--- config.mk ---
export PLATFORM = ihp-sg13g2
export DESIGN_NAME = fetch_stage
export DESIGN_NICKNAME = d
export VERILOG_FILES = /design/src/rtl/fetch_stage_pkg.sv /design/src/rtl/dff.sv /design/src/rtl/fetch_stage_ifid_reg.sv /design/src/rtl/fetch_stage.sv
export SDC_FILE = /design/constraint.sdc
export NUM_CORES = 1
export LEC_CHECK = 0
export BUFFER_PORTS_ARGS = -buffer_cell sg13g2_buf_2
export CAP_MARGIN = 20
export CORE_MARGIN = 22
export CORE_UTILIZATION = 49
export CTS_CLUSTER_DIAMETER = 150
export DETAILED_ROUTE_END_ITERATION = 10
export GPL_ROUTABILITY_DRIVEN = 0
export PLACE_DENSITY = 0.77
export SYNTH_ARGS = -nofsm -noshare
export SYNTH_HDL_FRONTEND = slang
export SYNTH_SLANG_ARGS = --single-unit
--- constraint.sdc ---
create_clock -name clk -period 1.2 [get_ports clk]
set_input_delay 0.12 -clock clk [delete_from_list [all_inputs] [get_ports clk]]
set_output_delay 0.12 -clock clk [all_outputs]
set_load 0.05 [all_outputs]
--- src/rtl/fetch_stage_pkg.sv ---
// Shared fetch-stage definitions: FSM state encoding, bubble/reset constants
// and the PC increment helper.
package fetch_stage_pkg;

  typedef enum logic [1:0] {
    ST_FETCH = 2'd0,
    ST_WAIT  = 2'd1,
    ST_HOLD  = 2'd2,
    ST_HALT  = 2'd3
  } fetch_state_t;

  localparam logic [15:0] FS_NOP_INSTR = 16'h0800;
  localparam logic [15:0] FS_RESET_PC  = 16'h0000;

  // Sequential instruction address; wraps naturally at 16 bits.
  function automatic logic [15:0] pc_incr(input logic [15:0] pc);
    return pc + 16'd2;
  endfunction

endpackage

--- src/rtl/dff.sv ---
// Generic enabled D flip-flop with asynchronous active-low reset.
module dff #(
  parameter int unsigned     W       = 1,
  parameter logic [W-1:0]    RST_VAL = '0
) (
  input  logic         clk,
  input  logic         rst,
  input  logic         en,
  input  logic [W-1:0] d,
  output logic [W-1:0] q
);

  // Capture d when enabled; reset value forced asynchronously.
  always_ff @(posedge clk or negedge rst) begin
    if (!rst) q <= RST_VAL;
    else if (en) q <= d;
  end

endmodule

--- src/rtl/fetch_stage_ifid_reg.sv ---
// IF/ID pipeline register: load a fetched instruction, flush to a bubble
// (PC_Next kept), or hold. Flush wins over load.
module ifid_reg
  import fetch_stage_pkg::*;
#(
  parameter logic [15:0] NOP_INSTR = FS_NOP_INSTR,
  parameter logic [15:0] RESET_PC  = FS_RESET_PC
) (
  input  logic        clk,
  input  logic        rst,
  input  logic        load,
  input  logic        flush,
  input  logic [15:0] d_instr,
  input  logic [15:0] d_pc_next,
  output logic [15:0] instr,
  output logic [15:0] pc_next,
  output logic        valid
);

  logic        w_en;
  logic        w_pc_en;
  logic [15:0] w_instr_d;
  logic [0:0]  w_valid_d;
  logic [0:0]  w_valid_q;

  assign w_en      = load | flush;
  assign w_pc_en   = load & ~flush;
  assign w_instr_d = flush ? NOP_INSTR : d_instr;
  assign w_valid_d = flush ? 1'b0 : 1'b1;
  assign valid     = w_valid_q[0];

  dff #(.W(16), .RST_VAL(NOP_INSTR)) u_instr (
    .clk (clk), .rst (rst), .en (w_en), .d (w_instr_d), .q (instr)
  );

  dff #(.W(16), .RST_VAL(RESET_PC)) u_pc_next (
    .clk (clk), .rst (rst), .en (w_pc_en), .d (d_pc_next), .q (pc_next)
  );

  dff #(.W(1), .RST_VAL(1'b0)) u_valid (
    .clk (clk), .rst (rst), .en (w_en), .d (w_valid_d), .q (w_valid_q)
  );

endmodule

--- src/rtl/fetch_stage.sv ---
// Instruction fetch stage: single-outstanding request FSM feeding the IF/ID
// register, with stall hold buffer, redirect squash, halt drain and sticky
// fetch-fault handling.
module fetch_stage
  import fetch_stage_pkg::*;
#(
  parameter logic [15:0] RESET_PC  = FS_RESET_PC,
  parameter logic [15:0] NOP_INSTR = FS_NOP_INSTR
) (
  input  logic        clk,
  input  logic        rst,
  input  logic        stall,
  input  logic        redirect,
  input  logic [15:0] redirect_pc,
  input  logic        halt,
  output logic        imem_req,
  output logic [15:0] imem_addr,
  input  logic        imem_done,
  input  logic [15:0] imem_rdata,
  input  logic        imem_err,
  output logic [15:0] instr,
  output logic [15:0] PC_Next,
  output logic        fetch_valid,
  output logic        halted,
  output logic        err
);

  fetch_state_t r_state, w_state_nxt;
  logic [15:0]  r_pc, w_pc_nxt;
  logic [15:0]  r_hold_buf, w_hold_buf_nxt;
  logic         r_squash, w_squash_nxt;
  logic         r_halt_pend, w_halt_pend_nxt;
  logic         r_err, w_err_nxt;
  logic         w_req;
  logic         w_ifid_load;
  logic         w_ifid_flush;
  logic [15:0]  w_ifid_instr;
  logic [15:0]  w_pc_plus2;
  logic         w_halt_any;

  assign w_pc_plus2 = pc_incr(r_pc);
  assign w_halt_any = halt | r_halt_pend;

  // Next-state, PC, squash/halt bookkeeping and IF/ID control.
  always_comb begin
    w_state_nxt     = r_state;
    w_pc_nxt        = r_pc;
    w_hold_buf_nxt  = r_hold_buf;
    w_squash_nxt    = r_squash;
    w_halt_pend_nxt = r_halt_pend;
    w_err_nxt       = r_err;
    w_req           = 1'b0;
    w_ifid_load     = 1'b0;
    w_ifid_flush    = 1'b0;
    w_ifid_instr    = imem_rdata;

    unique case (r_state)
      ST_FETCH: begin
        // A halt with no redirect suppresses the request outright.
        w_req = redirect | ~halt;
        if (redirect) begin
          w_pc_nxt        = redirect_pc;
          w_squash_nxt    = 1'b1;
          w_halt_pend_nxt = 1'b0;
          w_ifid_flush    = 1'b1;
          w_state_nxt     = ST_WAIT;
        end else if (halt) begin
          w_state_nxt = ST_HALT;
        end else begin
          w_ifid_flush = ~stall;
          w_state_nxt  = ST_WAIT;
        end
      end

      ST_WAIT: begin
        if (redirect) begin
          w_pc_nxt        = redirect_pc;
          w_halt_pend_nxt = 1'b0;
          w_ifid_flush    = 1'b1;
          // A response landing with the redirect is dropped here; otherwise
          // the one still in flight is marked for discard.
          if (imem_done) begin
            w_squash_nxt = 1'b0;
            w_state_nxt  = ST_FETCH;
          end else begin
            w_squash_nxt = 1'b1;
          end
        end else if (imem_done) begin
          w_squash_nxt    = 1'b0;
          w_halt_pend_nxt = 1'b0;
          if (r_squash) begin
            w_ifid_flush = ~stall & ~w_halt_any;
            w_state_nxt  = w_halt_any ? ST_HALT : ST_FETCH;
          end else if (w_halt_any) begin
            w_state_nxt = ST_HALT;
          end else if (imem_err) begin
            w_err_nxt    = 1'b1;
            w_ifid_flush = 1'b1;
            w_state_nxt  = ST_HALT;
          end else if (stall) begin
            w_hold_buf_nxt = imem_rdata;
            w_state_nxt    = ST_HOLD;
          end else begin
            w_ifid_load = 1'b1;
            w_pc_nxt    = w_pc_plus2;
            w_state_nxt = ST_FETCH;
          end
        end else begin
          w_halt_pend_nxt = w_halt_any;
          w_ifid_flush    = ~stall & ~w_halt_any;
        end
      end

      ST_HOLD: begin
        if (redirect) begin
          w_pc_nxt     = redirect_pc;
          w_ifid_flush = 1'b1;
          w_state_nxt  = ST_FETCH;
        end else if (halt) begin
          w_state_nxt = ST_HALT;
        end else if (!stall) begin
          w_ifid_load  = 1'b1;
          w_ifid_instr = r_hold_buf;
          w_pc_nxt     = w_pc_plus2;
          w_state_nxt  = ST_FETCH;
        end
      end

      ST_HALT: begin
        w_state_nxt = ST_HALT;
      end

      default: begin
        w_state_nxt = ST_FETCH;
      end
    endcase
  end

  // State and control registers.
  always_ff @(posedge clk or negedge rst) begin
    if (!rst) begin
      r_state     <= ST_FETCH;
      r_pc        <= RESET_PC;
      r_hold_buf  <= '0;
      r_squash    <= 1'b0;
      r_halt_pend <= 1'b0;
      r_err       <= 1'b0;
    end else begin
      r_state     <= w_state_nxt;
      r_pc        <= w_pc_nxt;
      r_hold_buf  <= w_hold_buf_nxt;
      r_squash    <= w_squash_nxt;
      r_halt_pend <= w_halt_pend_nxt;
      r_err       <= w_err_nxt;
    end
  end

  // Request is gated by reset so nothing is strobed while rst is low.
  assign imem_req  = w_req & rst;
  assign imem_addr = r_pc;
  assign halted    = (r_state == ST_HALT);
  assign err       = r_err;

  ifid_reg #(
    .NOP_INSTR (NOP_INSTR),
    .RESET_PC  (RESET_PC)
  ) u_ifid (
    .clk       (clk),
    .rst       (rst),
    .load      (w_ifid_load),
    .flush     (w_ifid_flush),
    .d_instr   (w_ifid_instr),
    .d_pc_next (w_pc_plus2),
    .instr     (instr),
    .pc_next   (PC_Next),
    .valid     (fetch_valid)
  );

endmodule

--- ihp-sg13g2_excerpts/config.mk ---
# Some lines of ihp-sg13g2/config.mk
# The design's config.mk overrides what is set with ?=.
export DONT_USE_CELLS += \
sg13g2_lgcp_1 \
sg13g2_sighold \
sg13g2_slgcp_1 \
sg13g2_dfrbp_2
export MIN_ROUTING_LAYER    ?= Metal2
export MAX_ROUTING_LAYER    ?= Metal5
--- ihp-sg13g2_excerpts/tech.lef ---
# Some lines of ihp-sg13g2/lef/sg13g2_tech.lef
LAYER Metal2
  TYPE ROUTING ;
  DIRECTION VERTICAL ;
  PITCH 0.48 ;
  WIDTH 0.20 ;
END Metal2
LAYER Metal3
  TYPE ROUTING ;
  DIRECTION HORIZONTAL ;
  PITCH 0.42 ;
  WIDTH 0.20 ;
END Metal3
LAYER Metal4
  TYPE ROUTING ;
  DIRECTION VERTICAL ;
  PITCH 0.48 ;
  WIDTH 0.20 ;
END Metal4
LAYER Metal5
  TYPE ROUTING ;
  DIRECTION HORIZONTAL ;
  PITCH 0.42 ;
  WIDTH 0.20 ;
END Metal5
# Some lines of ihp-sg13g2/lef/sg13g2_stdcell.lef
SITE CoreSite
  CLASS CORE ;
  SIZE 0.48 BY 3.78 ;
END CoreSite
--- ihp-sg13g2_excerpts/setRC.tcl ---
# Some lines of ihp-sg13g2/setRC.tcl
# Resistance in kohm and capacitance in pF, per um of wire. Final timing uses extracted values instead.
set_layer_rc -layer Metal2 -resistance 2.53519E-03 -capacitance 1.69121E-04
set_layer_rc -layer Metal3 -resistance 1.54329E-03 -capacitance 1.82832E-04
set_layer_rc -layer Metal4 -resistance 6.31424E-04 -capacitance 1.66454E-04
set_layer_rc -layer Metal5 -resistance 6.84051E-04 -capacitance 8.57431E-05
set_wire_rc -signal -resistance 2.07259E-03 -capacitance 1.73072E-04
set_wire_rc -clock -resistance 2.48603E-03 -capacitance 1.44812E-04
--- ihp-sg13g2_excerpts/cells.lib ---
/* Parts of the Liberty data used for synthesis and timing (excerpt, values as in the source).
   Cells: for some kinds of gate, the type with the most instances after synthesis. It also covers
   part of the worst setup path after layout. Delay tables are given for some arcs of that path.
   Further tables are examples, with their first few index points only. Everything else is left out.
   */
/* ihp-sg13g2/lib/sg13g2_stdcell_typ_1p20V_25C.lib */
library (sg13g2_stdcell_typ_1p20V_25C) {
  delay_model : table_lookup;
  capacitive_load_unit (1,pf);
  leakage_power_unit : "1pW";
  time_unit : "1ns";
  voltage_unit : "1V";
  nom_temperature : 25;
  nom_voltage : 1.2;
  operating_conditions (sg13g2_stdcell_typ_1p20V_25C) {
    process : 1;
    temperature : 25;
    voltage : 1.2;
  }
  power_lut_template (POWER_7x7ds1) {
    variable_1 : input_transition_time;
    variable_2 : total_output_net_capacitance;
  }
  lu_table_template (TIMING_DELAY_7x7ds1) {
    variable_1 : input_net_transition;
    variable_2 : total_output_net_capacitance;
  }
  power_lut_template (passive_POWER_7x1ds1) {
    variable_1 : input_transition_time;
  }
  cell (sg13g2_buf_4) {
    area : 14.5152;
    pin (X) {
      direction : "output";
      function : "A";
      max_capacitance : 1.2;
      timing () {
        related_pin : "A";
        timing_sense : positive_unate;
        timing_type : combinational;
        cell_rise (TIMING_DELAY_7x7ds1) {
          index_1 ("0.0186, 0.0966, 0.174, 0.3294, 0.6408, 1.263, 2.5074");
          index_2 ("0.001, 0.0936, 0.156, 0.2592, 0.432, 0.72, 1.2");
          values ( \
            "0.0708627, 0.146472, 0.190494, 0.262318, 0.382614, 0.582578, 0.915767", \
            "0.112562, 0.189354, 0.233147, 0.305124, 0.425221, 0.625319, 0.958699", \
            "0.142069, 0.221334, 0.264958, 0.336668, 0.456993, 0.657009, 0.989728", \
            "0.186016, 0.270647, 0.313167, 0.384914, 0.504516, 0.704125, 1.03711", \
            "0.250398, 0.343617, 0.387176, 0.458528, 0.576566, 0.774763, 1.10751", \
            "0.343592, 0.452729, 0.497676, 0.567669, 0.685707, 0.882699, 1.21466", \
            "0.476174, 0.609273, 0.659483, 0.731131, 0.84833, 1.04444, 1.3752" \
          );
        }
      }
    }
    pin (A) {
      direction : "input";
      capacitance : 0.00370215;
      rise_capacitance : 0.0038592;
      fall_capacitance : 0.00354511;
    }
  }
  cell (sg13g2_dfrbpq_1) {
    area : 48.9888;
    cell_leakage_power : 510.516;
    pin (Q) {
      direction : "output";
      function : "IQ";
      max_capacitance : 0.3;
    }
    pin (CLK) {
      direction : "input";
      capacitance : 0.00276968;
      rise_capacitance : 0.00296935;
      fall_capacitance : 0.00253673;
      internal_power () {
        rise_power (passive_POWER_7x1ds1) {
          index_1 ("0.0186, 0.0966, 0.174");
          values ( \
            "0.0110468, 0.0106605, 0.0106869" \
          );
        }
      }
    }
    pin (D) {
      direction : "input";
      capacitance : 0.00141962;
      rise_capacitance : 0.00140953;
      fall_capacitance : 0.00142972;
    }
    pin (RESET_B) {
      direction : "input";
      capacitance : 0.00508666;
      rise_capacitance : 0.00509659;
      fall_capacitance : 0.00507838;
    }
    ff (IQ,IQN) {
      clear : "RESET_B'";
      clocked_on : "CLK";
      next_state : "D";
    }
  }
  cell (sg13g2_mux2_1) {
    area : 18.144;
    cell_leakage_power : 246.339;
    pin (X) {
      direction : "output";
      function : "(!S*A0)+(S*A1)";
      max_capacitance : 0.3;
      internal_power () {
        related_pin : "S";
        rise_power (POWER_7x7ds1) {
          index_1 ("0.0186, 0.0966, 0.174");
          index_2 ("0.001, 0.0234");
          values ( \
            "0.00907677, 0.00945737", \
            "0.00898543, 0.00934673", \
            "0.00895423, 0.00924473" \
          );
        }
      }
    }
    pin (A0) {
      direction : "input";
      capacitance : 0.00278055;
      rise_capacitance : 0.00282301;
      fall_capacitance : 0.00273808;
    }
    pin (A1) {
      direction : "input";
      capacitance : 0.00288461;
      rise_capacitance : 0.0029269;
      fall_capacitance : 0.00284232;
    }
    pin (S) {
      direction : "input";
      capacitance : 0.00505031;
      rise_capacitance : 0.00509659;
      fall_capacitance : 0.00500403;
    }
  }
  cell (sg13g2_nand2_1) {
    area : 7.2576;
    cell_leakage_power : 81.2456;
    pin (Y) {
      direction : "output";
      function : "!(A*B)";
      max_capacitance : 0.3;
    }
    pin (A) {
      direction : "input";
      capacitance : 0.00288593;
      rise_capacitance : 0.00292764;
      fall_capacitance : 0.00284422;
    }
    pin (B) {
      direction : "input";
      capacitance : 0.00297812;
      rise_capacitance : 0.00309603;
      fall_capacitance : 0.0028602;
    }
  }
  cell (sg13g2_nand4_1) {
    area : 10.8864;
    pin (Y) {
      direction : "output";
      function : "!(A*B*C*D)";
      max_capacitance : 0.3;
      timing () {
        related_pin : "A";
        timing_sense : negative_unate;
        timing_type : combinational;
        cell_fall (TIMING_DELAY_7x7ds1) {
          index_1 ("0.0186, 0.0966, 0.174, 0.3294, 0.6408, 1.263, 2.5074");
          index_2 ("0.001, 0.0234, 0.039, 0.0648, 0.108, 0.18, 0.3");
          values ( \
            "0.0571422, 0.23621, 0.358715, 0.560983, 0.899797, 1.46363, 2.40448", \
            "0.0832838, 0.269501, 0.392465, 0.595222, 0.934148, 1.49842, 2.43911", \
            "0.101703, 0.302745, 0.426483, 0.629321, 0.968394, 1.53301, 2.47339", \
            "0.128065, 0.362824, 0.492718, 0.69756, 1.03638, 1.60097, 2.54196", \
            "0.166688, 0.458366, 0.607765, 0.829731, 1.17673, 1.74079, 2.68016", \
            "0.222943, 0.598115, 0.783269, 1.04512, 1.43144, 2.02012, 2.9652", \
            "0.306275, 0.798252, 1.03454, 1.36326, 1.83016, 2.50546, 3.51282" \
          );
        }
      }
    }
    pin (A) {
      direction : "input";
      capacitance : 0.00287103;
      rise_capacitance : 0.00290247;
      fall_capacitance : 0.00283958;
    }
    pin (B) {
      direction : "input";
      capacitance : 0.00301034;
      rise_capacitance : 0.00310698;
      fall_capacitance : 0.00291369;
    }
    pin (C) {
      direction : "input";
      capacitance : 0.00302907;
      rise_capacitance : 0.00313842;
      fall_capacitance : 0.00291972;
    }
    pin (D) {
      direction : "input";
      capacitance : 0.00299934;
      rise_capacitance : 0.00312127;
      fall_capacitance : 0.00287742;
    }
  }
  cell (sg13g2_nor4_2) {
    area : 21.7728;
    pin (Y) {
      direction : "output";
      function : "!(A+B+C+D)";
      max_capacitance : 0.6;
      timing () {
        related_pin : "A";
        timing_sense : negative_unate;
        timing_type : combinational;
        cell_rise (TIMING_DELAY_7x7ds1) {
          index_1 ("0.0186, 0.0966, 0.174, 0.3294, 0.6408, 1.263, 2.5074");
          index_2 ("0.001, 0.0468, 0.078, 0.1296, 0.216, 0.36, 0.6");
          values ( \
            "0.111204, 0.386114, 0.570494, 0.875226, 1.38517, 2.23498, 3.65122", \
            "0.13666, 0.41212, 0.597162, 0.9026, 1.41326, 2.26325, 3.67965", \
            "0.153314, 0.431654, 0.616906, 0.92241, 1.43355, 2.28362, 3.69974", \
            "0.175937, 0.465974, 0.651832, 0.95763, 1.47227, 2.31937, 3.73643", \
            "0.202236, 0.523651, 0.715443, 1.02435, 1.53574, 2.3867, 3.80406", \
            "0.226634, 0.61119, 0.819002, 1.14323, 1.66535, 2.51877, 3.93516", \
            "0.251214, 0.738489, 0.981652, 1.3404, 1.89618, 2.77534, 4.20275" \
          );
        }
      }
    }
    pin (A) {
      direction : "input";
      capacitance : 0.00575888;
      rise_capacitance : 0.00569235;
      fall_capacitance : 0.0058254;
    }
    pin (B) {
      direction : "input";
      capacitance : 0.00571716;
      rise_capacitance : 0.00569981;
      fall_capacitance : 0.0057345;
    }
    pin (C) {
      direction : "input";
      capacitance : 0.00567206;
      rise_capacitance : 0.00570015;
      fall_capacitance : 0.00564397;
    }
    pin (D) {
      direction : "input";
      capacitance : 0.00553397;
      rise_capacitance : 0.00571868;
      fall_capacitance : 0.00534926;
    }
  }
  cell (sg13g2_o21ai_1) {
    area : 9.072;
    cell_leakage_power : 126.64;
    pin (Y) {
      direction : "output";
      function : "!((A1+A2)*B1)";
      max_capacitance : 0.3;
    }
    pin (A1) {
      direction : "input";
      capacitance : 0.00337155;
      rise_capacitance : 0.00346418;
      fall_capacitance : 0.00327892;
    }
    pin (A2) {
      direction : "input";
      capacitance : 0.0033406;
      rise_capacitance : 0.00352754;
      fall_capacitance : 0.00315366;
    }
    pin (B1) {
      direction : "input";
      capacitance : 0.00320963;
      rise_capacitance : 0.00329962;
      fall_capacitance : 0.00311964;
    }
  }
}
Cells and area after synthesis, for the excerpt's cell types
Instances and area: dfrbpq_1 (count 70, area 3429.2 sq um); o21ai_1 (count 59, area 535.2 sq um); nand2_1 (count 46, area 333.8 sq um); mux2_1 (count 34, area 616.9 sq um); nand4_1 (count 8, area 87.1 sq um); nor4_2 (count 3, area 65.3 sq um); buf_4 (count 1, area 14.5 sq um); types not in the excerpt (22) (count 154, area 1500.1 sq um); total (count 375, area 6582.2 sq um).

Cell delays on the worst setup path of the routed design
Extracted parasitics: loads include the wires, and delays are computed at the effective capacitance, not at the whole load.

Kind: register -> register. Clock arrival at the launching flip-flop: 0.3301 ns.

Arc by arc: dfrbpq_2 (pins CLK -> Q, edge in and out rise -> rise, wire delay to the input 0.0000 ns, slew at the input 0.0334 ns, fanout 4, load capacitance 0.0186 pF, arc delay 0.2021 ns, arrival at the output 0.5322 ns); nand3_1 (pins C -> Y, edge in and out rise -> fall, wire delay to the input 0.0002 ns, slew at the input 0.0502 ns, fanout 2, load capacitance 0.0132 pF, arc delay 0.1427 ns, arrival at the output 0.6751 ns); nor4_2 (pins A -> Y, edge in and out fall -> rise, wire delay to the input 0.0002 ns, slew at the input 0.1310 ns, fanout 1, load capacitance 0.0073 pF, arc delay 0.1820 ns, arrival at the output 0.8573 ns); buf_4 (pins A -> X, edge in and out rise -> rise, wire delay to the input 0.0001 ns, slew at the input 0.1355 ns, fanout 6, load capacitance 0.0321 pF, arc delay 0.1533 ns, arrival at the output 1.0107 ns); nand4_1 (pins A -> Y, edge in and out rise -> fall, wire delay to the input 0.0008 ns, slew at the input 0.0511 ns, fanout 2, load capacitance 0.0090 pF, arc delay 0.1332 ns, arrival at the output 1.1447 ns); o21ai_1 (pins A1 -> Y, edge in and out fall -> rise, wire delay to the input 0.0001 ns, slew at the input 0.1422 ns, fanout 1, load capacitance 0.0077 pF, arc delay 0.1556 ns, arrival at the output 1.3005 ns); a22oi_1 (pins A1 -> Y, edge in and out rise -> fall, wire delay to the input 0.0001 ns, slew at the input 0.1163 ns, fanout 1, load capacitance 0.0043 pF, arc delay 0.0976 ns, arrival at the output 1.3982 ns).

Data arrival time: 1.3983 ns. Required time: 1.4052 ns. Slack: 0.0069 ns.

==> metrics.csv <==
stage,metric,value,unit
outcome,status,finished with violations,
outcome,violations,max-fanout violations,
power_and_ir_drop,ir_worst_vdd,0.0156,V
global_routing,grt_pass1_wl,22700,µm
power_and_ir_drop,clkPwrFrac,0.166,
floorplan,die_w,160,µm
timing,clock_skew,0.00333,ns
power_and_ir_drop,p_total,10.5,mW
synthesis,synth_ff_type,dfrbpq_1,
floorplan,fp.dieH,160,µm
timing,hold_ws,0.0291,ns
cells_and_area,nets,612,
timing,fmax,838,MHz
clock_network,htreeDepth,4,
timing,period_needed,1.19,ns
floorplan,tap-cell-count,0,
clock_network,cts_tree,built,
synthesis,synth_top_area_frac,0.521,
global_routing,track_usage,0.0782,
drt,via_count,3502,
drt,routedWlPerCell,26.0,µm
synthesis,synth-seq-cells,70,
min_path,hp-class,input pin to flip-flop,
worst_setup_path,path_class,flip-flop to flip-flop,
worst_setup_path,start_kind,flip-flop,
worst_setup_path,required,1.41,ns
drt,dr.pass1.iters,4,
cells_and_area,fill_cells,594,
min_path,hold_end,imem_addr[9],
synthesis,ys_seq_area_frac,0.521,
synthesis,synth_area,6580,µm²
synthesis,synth.net_count,414,
floorplan,initial_core_util,0.502,
cells_and_area,multi_input_area,2910,µm²
power_and_ir_drop,p_sw_frac,0.335,
worst_setup_path,worstPathCellList,nand3_1 > nor4_2 > buf_4 > nand4_1 > o21ai_1 > a22oi_1,
cells_and_area,drive_above_1_share,0.319,
global_routing,grt_max_degree,17,
synthesis,synth_most_common_cell,dfrbpq_1,
floorplan,dieArea,25600,µm²
clock_network,cts_made_buffers,17,
worst_setup_path,critPathMaxStageDelay,0.20,ns
power_and_ir_drop,p_seq_frac,0.454,
clock_network,clkSinkCount,70,
global_routing,antenna_found_initial,0,
drt,routed_wl,15300,µm
drt,viasPerCell,5.98,
timing,relSlewSlack,0.902,
drt,drt-initial-drc-count,242,
cells_and_area,regArea,3450,µm²
timing,timing.final.crit_share,0.994,
power_and_ir_drop,power_frac_comb,0.379,
worst_setup_path,r2r_start,imem_addr[3],
clock_network,clock_latency,0.33,ns
place,io_buffers,90,
drt,antenna_left,0,
floorplan,io_pins,91,
clock_network,root_buffer,buf_4,
synthesis,avgSynthCellArea,17.6,µm²
power_and_ir_drop,p_leak,321,nW
synthesis,yosys_warnings,1,
power_and_ir_drop,power_switching,3.53,mW
timing,rsz0062_at_grt,yes,
timing,drv_fanout,1,
worst_setup_path,end_kind,flip-flop,
timing,worstMarginPinSlew,0.246,ns
min_path,hold_start,redirect_pc[9],
run,cap_violations,0,
global_routing,grt-ovfl-total,0,
synthesis,synth_largest_area_cell,dfrbpq_1,
min_path,holdPathStages,3,
worst_setup_path,cp.arrival,1.40,ns
worst_setup_path,timing.rr.end,imem_addr[14],
clock_network,cts.clk_slew.worst_paths,0.03,ns
synthesis,syn_inst,375,
synthesis,synth_area_leaders,"dfrbpq_1, mux2_1, o21ai_1",
power_and_ir_drop,intPower,7.00,mW
worst_setup_path,crit_slowest_cell,dfrbpq_2,
timing,drv_slew,0,
worst_setup_path,reg2reg_slack,0.007,ns
clock_network,clockBufferDepth,2,
worst_setup_path,crit_fanout,6,
drt,route.detailed.drc,0,
timing,setup_viol,0,
worst_setup_path,rr_worst_depth,6,
global_routing,grt_pass1_vias,3374,
cells_and_area,syn_to_final_growth,40.0,%
cells_and_area,antennaDiodeCount,0,
place,dp_hpwl,11000,µm
synthesis,synth_common_cells,"dfrbpq_1, o21ai_1, nand2_1, mux2_1, a21oi_1",
synthesis,synth.distinct_cells,29,
timing,report.final.hold_viol_count,0,
power_and_ir_drop,p_per_area,1140,nW/µm²
floorplan,core,13100,µm²
cells_and_area,final_core_util,0.703,
floorplan,num_rows,30,
==> state kept, by name (all words and copies together), names as in the netlist <==
register / count
r_hold_buf: 16
err: 1
u_ifid.u_instr.q: 16
u_ifid.u_valid.q: 1
r_state: 2
imem_addr: 16
r_halt_pend: 1
r_squash: 1
u_ifid.u_pc_next.q: 16
==> critical path, delay by kind of cell, from the launching register on <==
| family | cells | cell delay, ns |
|---|---|---|
| buf+inv | 1 | 0.15 |
| compound gates | 2 | 0.26 |
| simple gates | 3 | 0.45 |
| flops | 1 | 0.20 |
==> routing by layer <==
| layer | global-route usage | wire length (µm) | up-vias |
|---|---|---|---|
| Metal5 | 0 | 3 | - |
| Metal4 | 0 | 493 | 2 |
| Metal3 | 0.115 | 6140 | 107 |
| Metal2 | 0.209 | 8620 | 1630 |
| Metal1 | - | - | 1763 |
==> how the worst max path moves through the flow <==
stage,startpoint,endpoint,slack (ns),cells after the start
after global placement,r_squash,imem_addr[12],-0.01,7
after global routing,imem_addr[3],imem_addr[14],-0.09,6
after CTS,imem_addr[10],imem_addr[14],-0.01,6
after floorplan,imem_addr[2],u_ifid.u_pc_next.q[14],-0.04,6
final,imem_addr[3],imem_addr[14],0.007,6
after detailed placement,r_squash,imem_addr[14],-0.08,7
==> cell type report <==
cell class	instances	share of cell area
flip-flops and latches	70	0.374
multi-input cells	266	0.316
repair buffers	202	0.248
clock buffers	22	0.0465
inverters	16	0.00965
clock inverters	10	0.00591
==> cells in the final DEF, fill, tap and decap left out, drive strengths merged <==
master,instances
and4,2
nand2,47
buf,206
or4,1
nand2b,26
nor3,1
dlygate4sd3,18
nand4,8
o21ai,59
a22oi,11
a21o,2
nand3,7
dfrbpq,70
a21oi,22
mux2,34
a221oi,1
nor2b,4
and2,3
inv,26
or2,6
nor2,13
and3,2
nor4,3
xnor2,10
xor2,4
==> cell families (layout without fill, tap and decap cells) <==
logic type | after synthesis | in the layout | synth area share
flip-flops | 70 | 70 | 0.521
multiplexers | 34 | 34 | 0.0937
buffers and inverters | 39 | 250 | 0.0444
AND/OR/NAND/NOR | 123 | 123 | 0.174
XOR/XNOR | 14 | 14 | 0.0309
AO/OA/AOI/OAI | 95 | 95 | 0.136
==> power by group through the flow <==
stage	clock (mW)	sequential, mW	combinational, mW
6_report	1.75	4.78	3.99
5_1_grt	1.87	4.84	4.29
4_1_cts	1.77	4.78	3.64
3_5_place_dp	0	4.81	3.53
3_3_place_gp	0	4.78	3.45
2_1_floorplan	0	5.64	1.41
==> stage by stage <==
stage | std cells | area (µm²) | setup slack, ns | setup TNS, ns
2_1_floorplan | 375 | 6600 | -0.0389 | -0.0994
3_3_place_gp | 507 | 7860 | -0.0150 | -0.0274
3_5_place_dp | 507 | 7860 | -0.0835 | -0.323
4_1_cts | 563 | 8730 | -0.0135 | -0.0187
5_1_grt | 586 | 9220 | -0.0897 | -2.05
6_report | 586 | 9220 | 0.00688 | 0
==> what timing repair did <==
action                                  4_1_cts  5_1_grt
gates cloned                                  0        0
hold buffers                                 18        0
setup buffers                                 6       23
hold endpoints to repair                     18        0
resized for setup                            12       45
endpoints found under the setup margin       16       66
pin swaps                                     4       21
No activity file was read; power rests on OpenSTA's default activity.
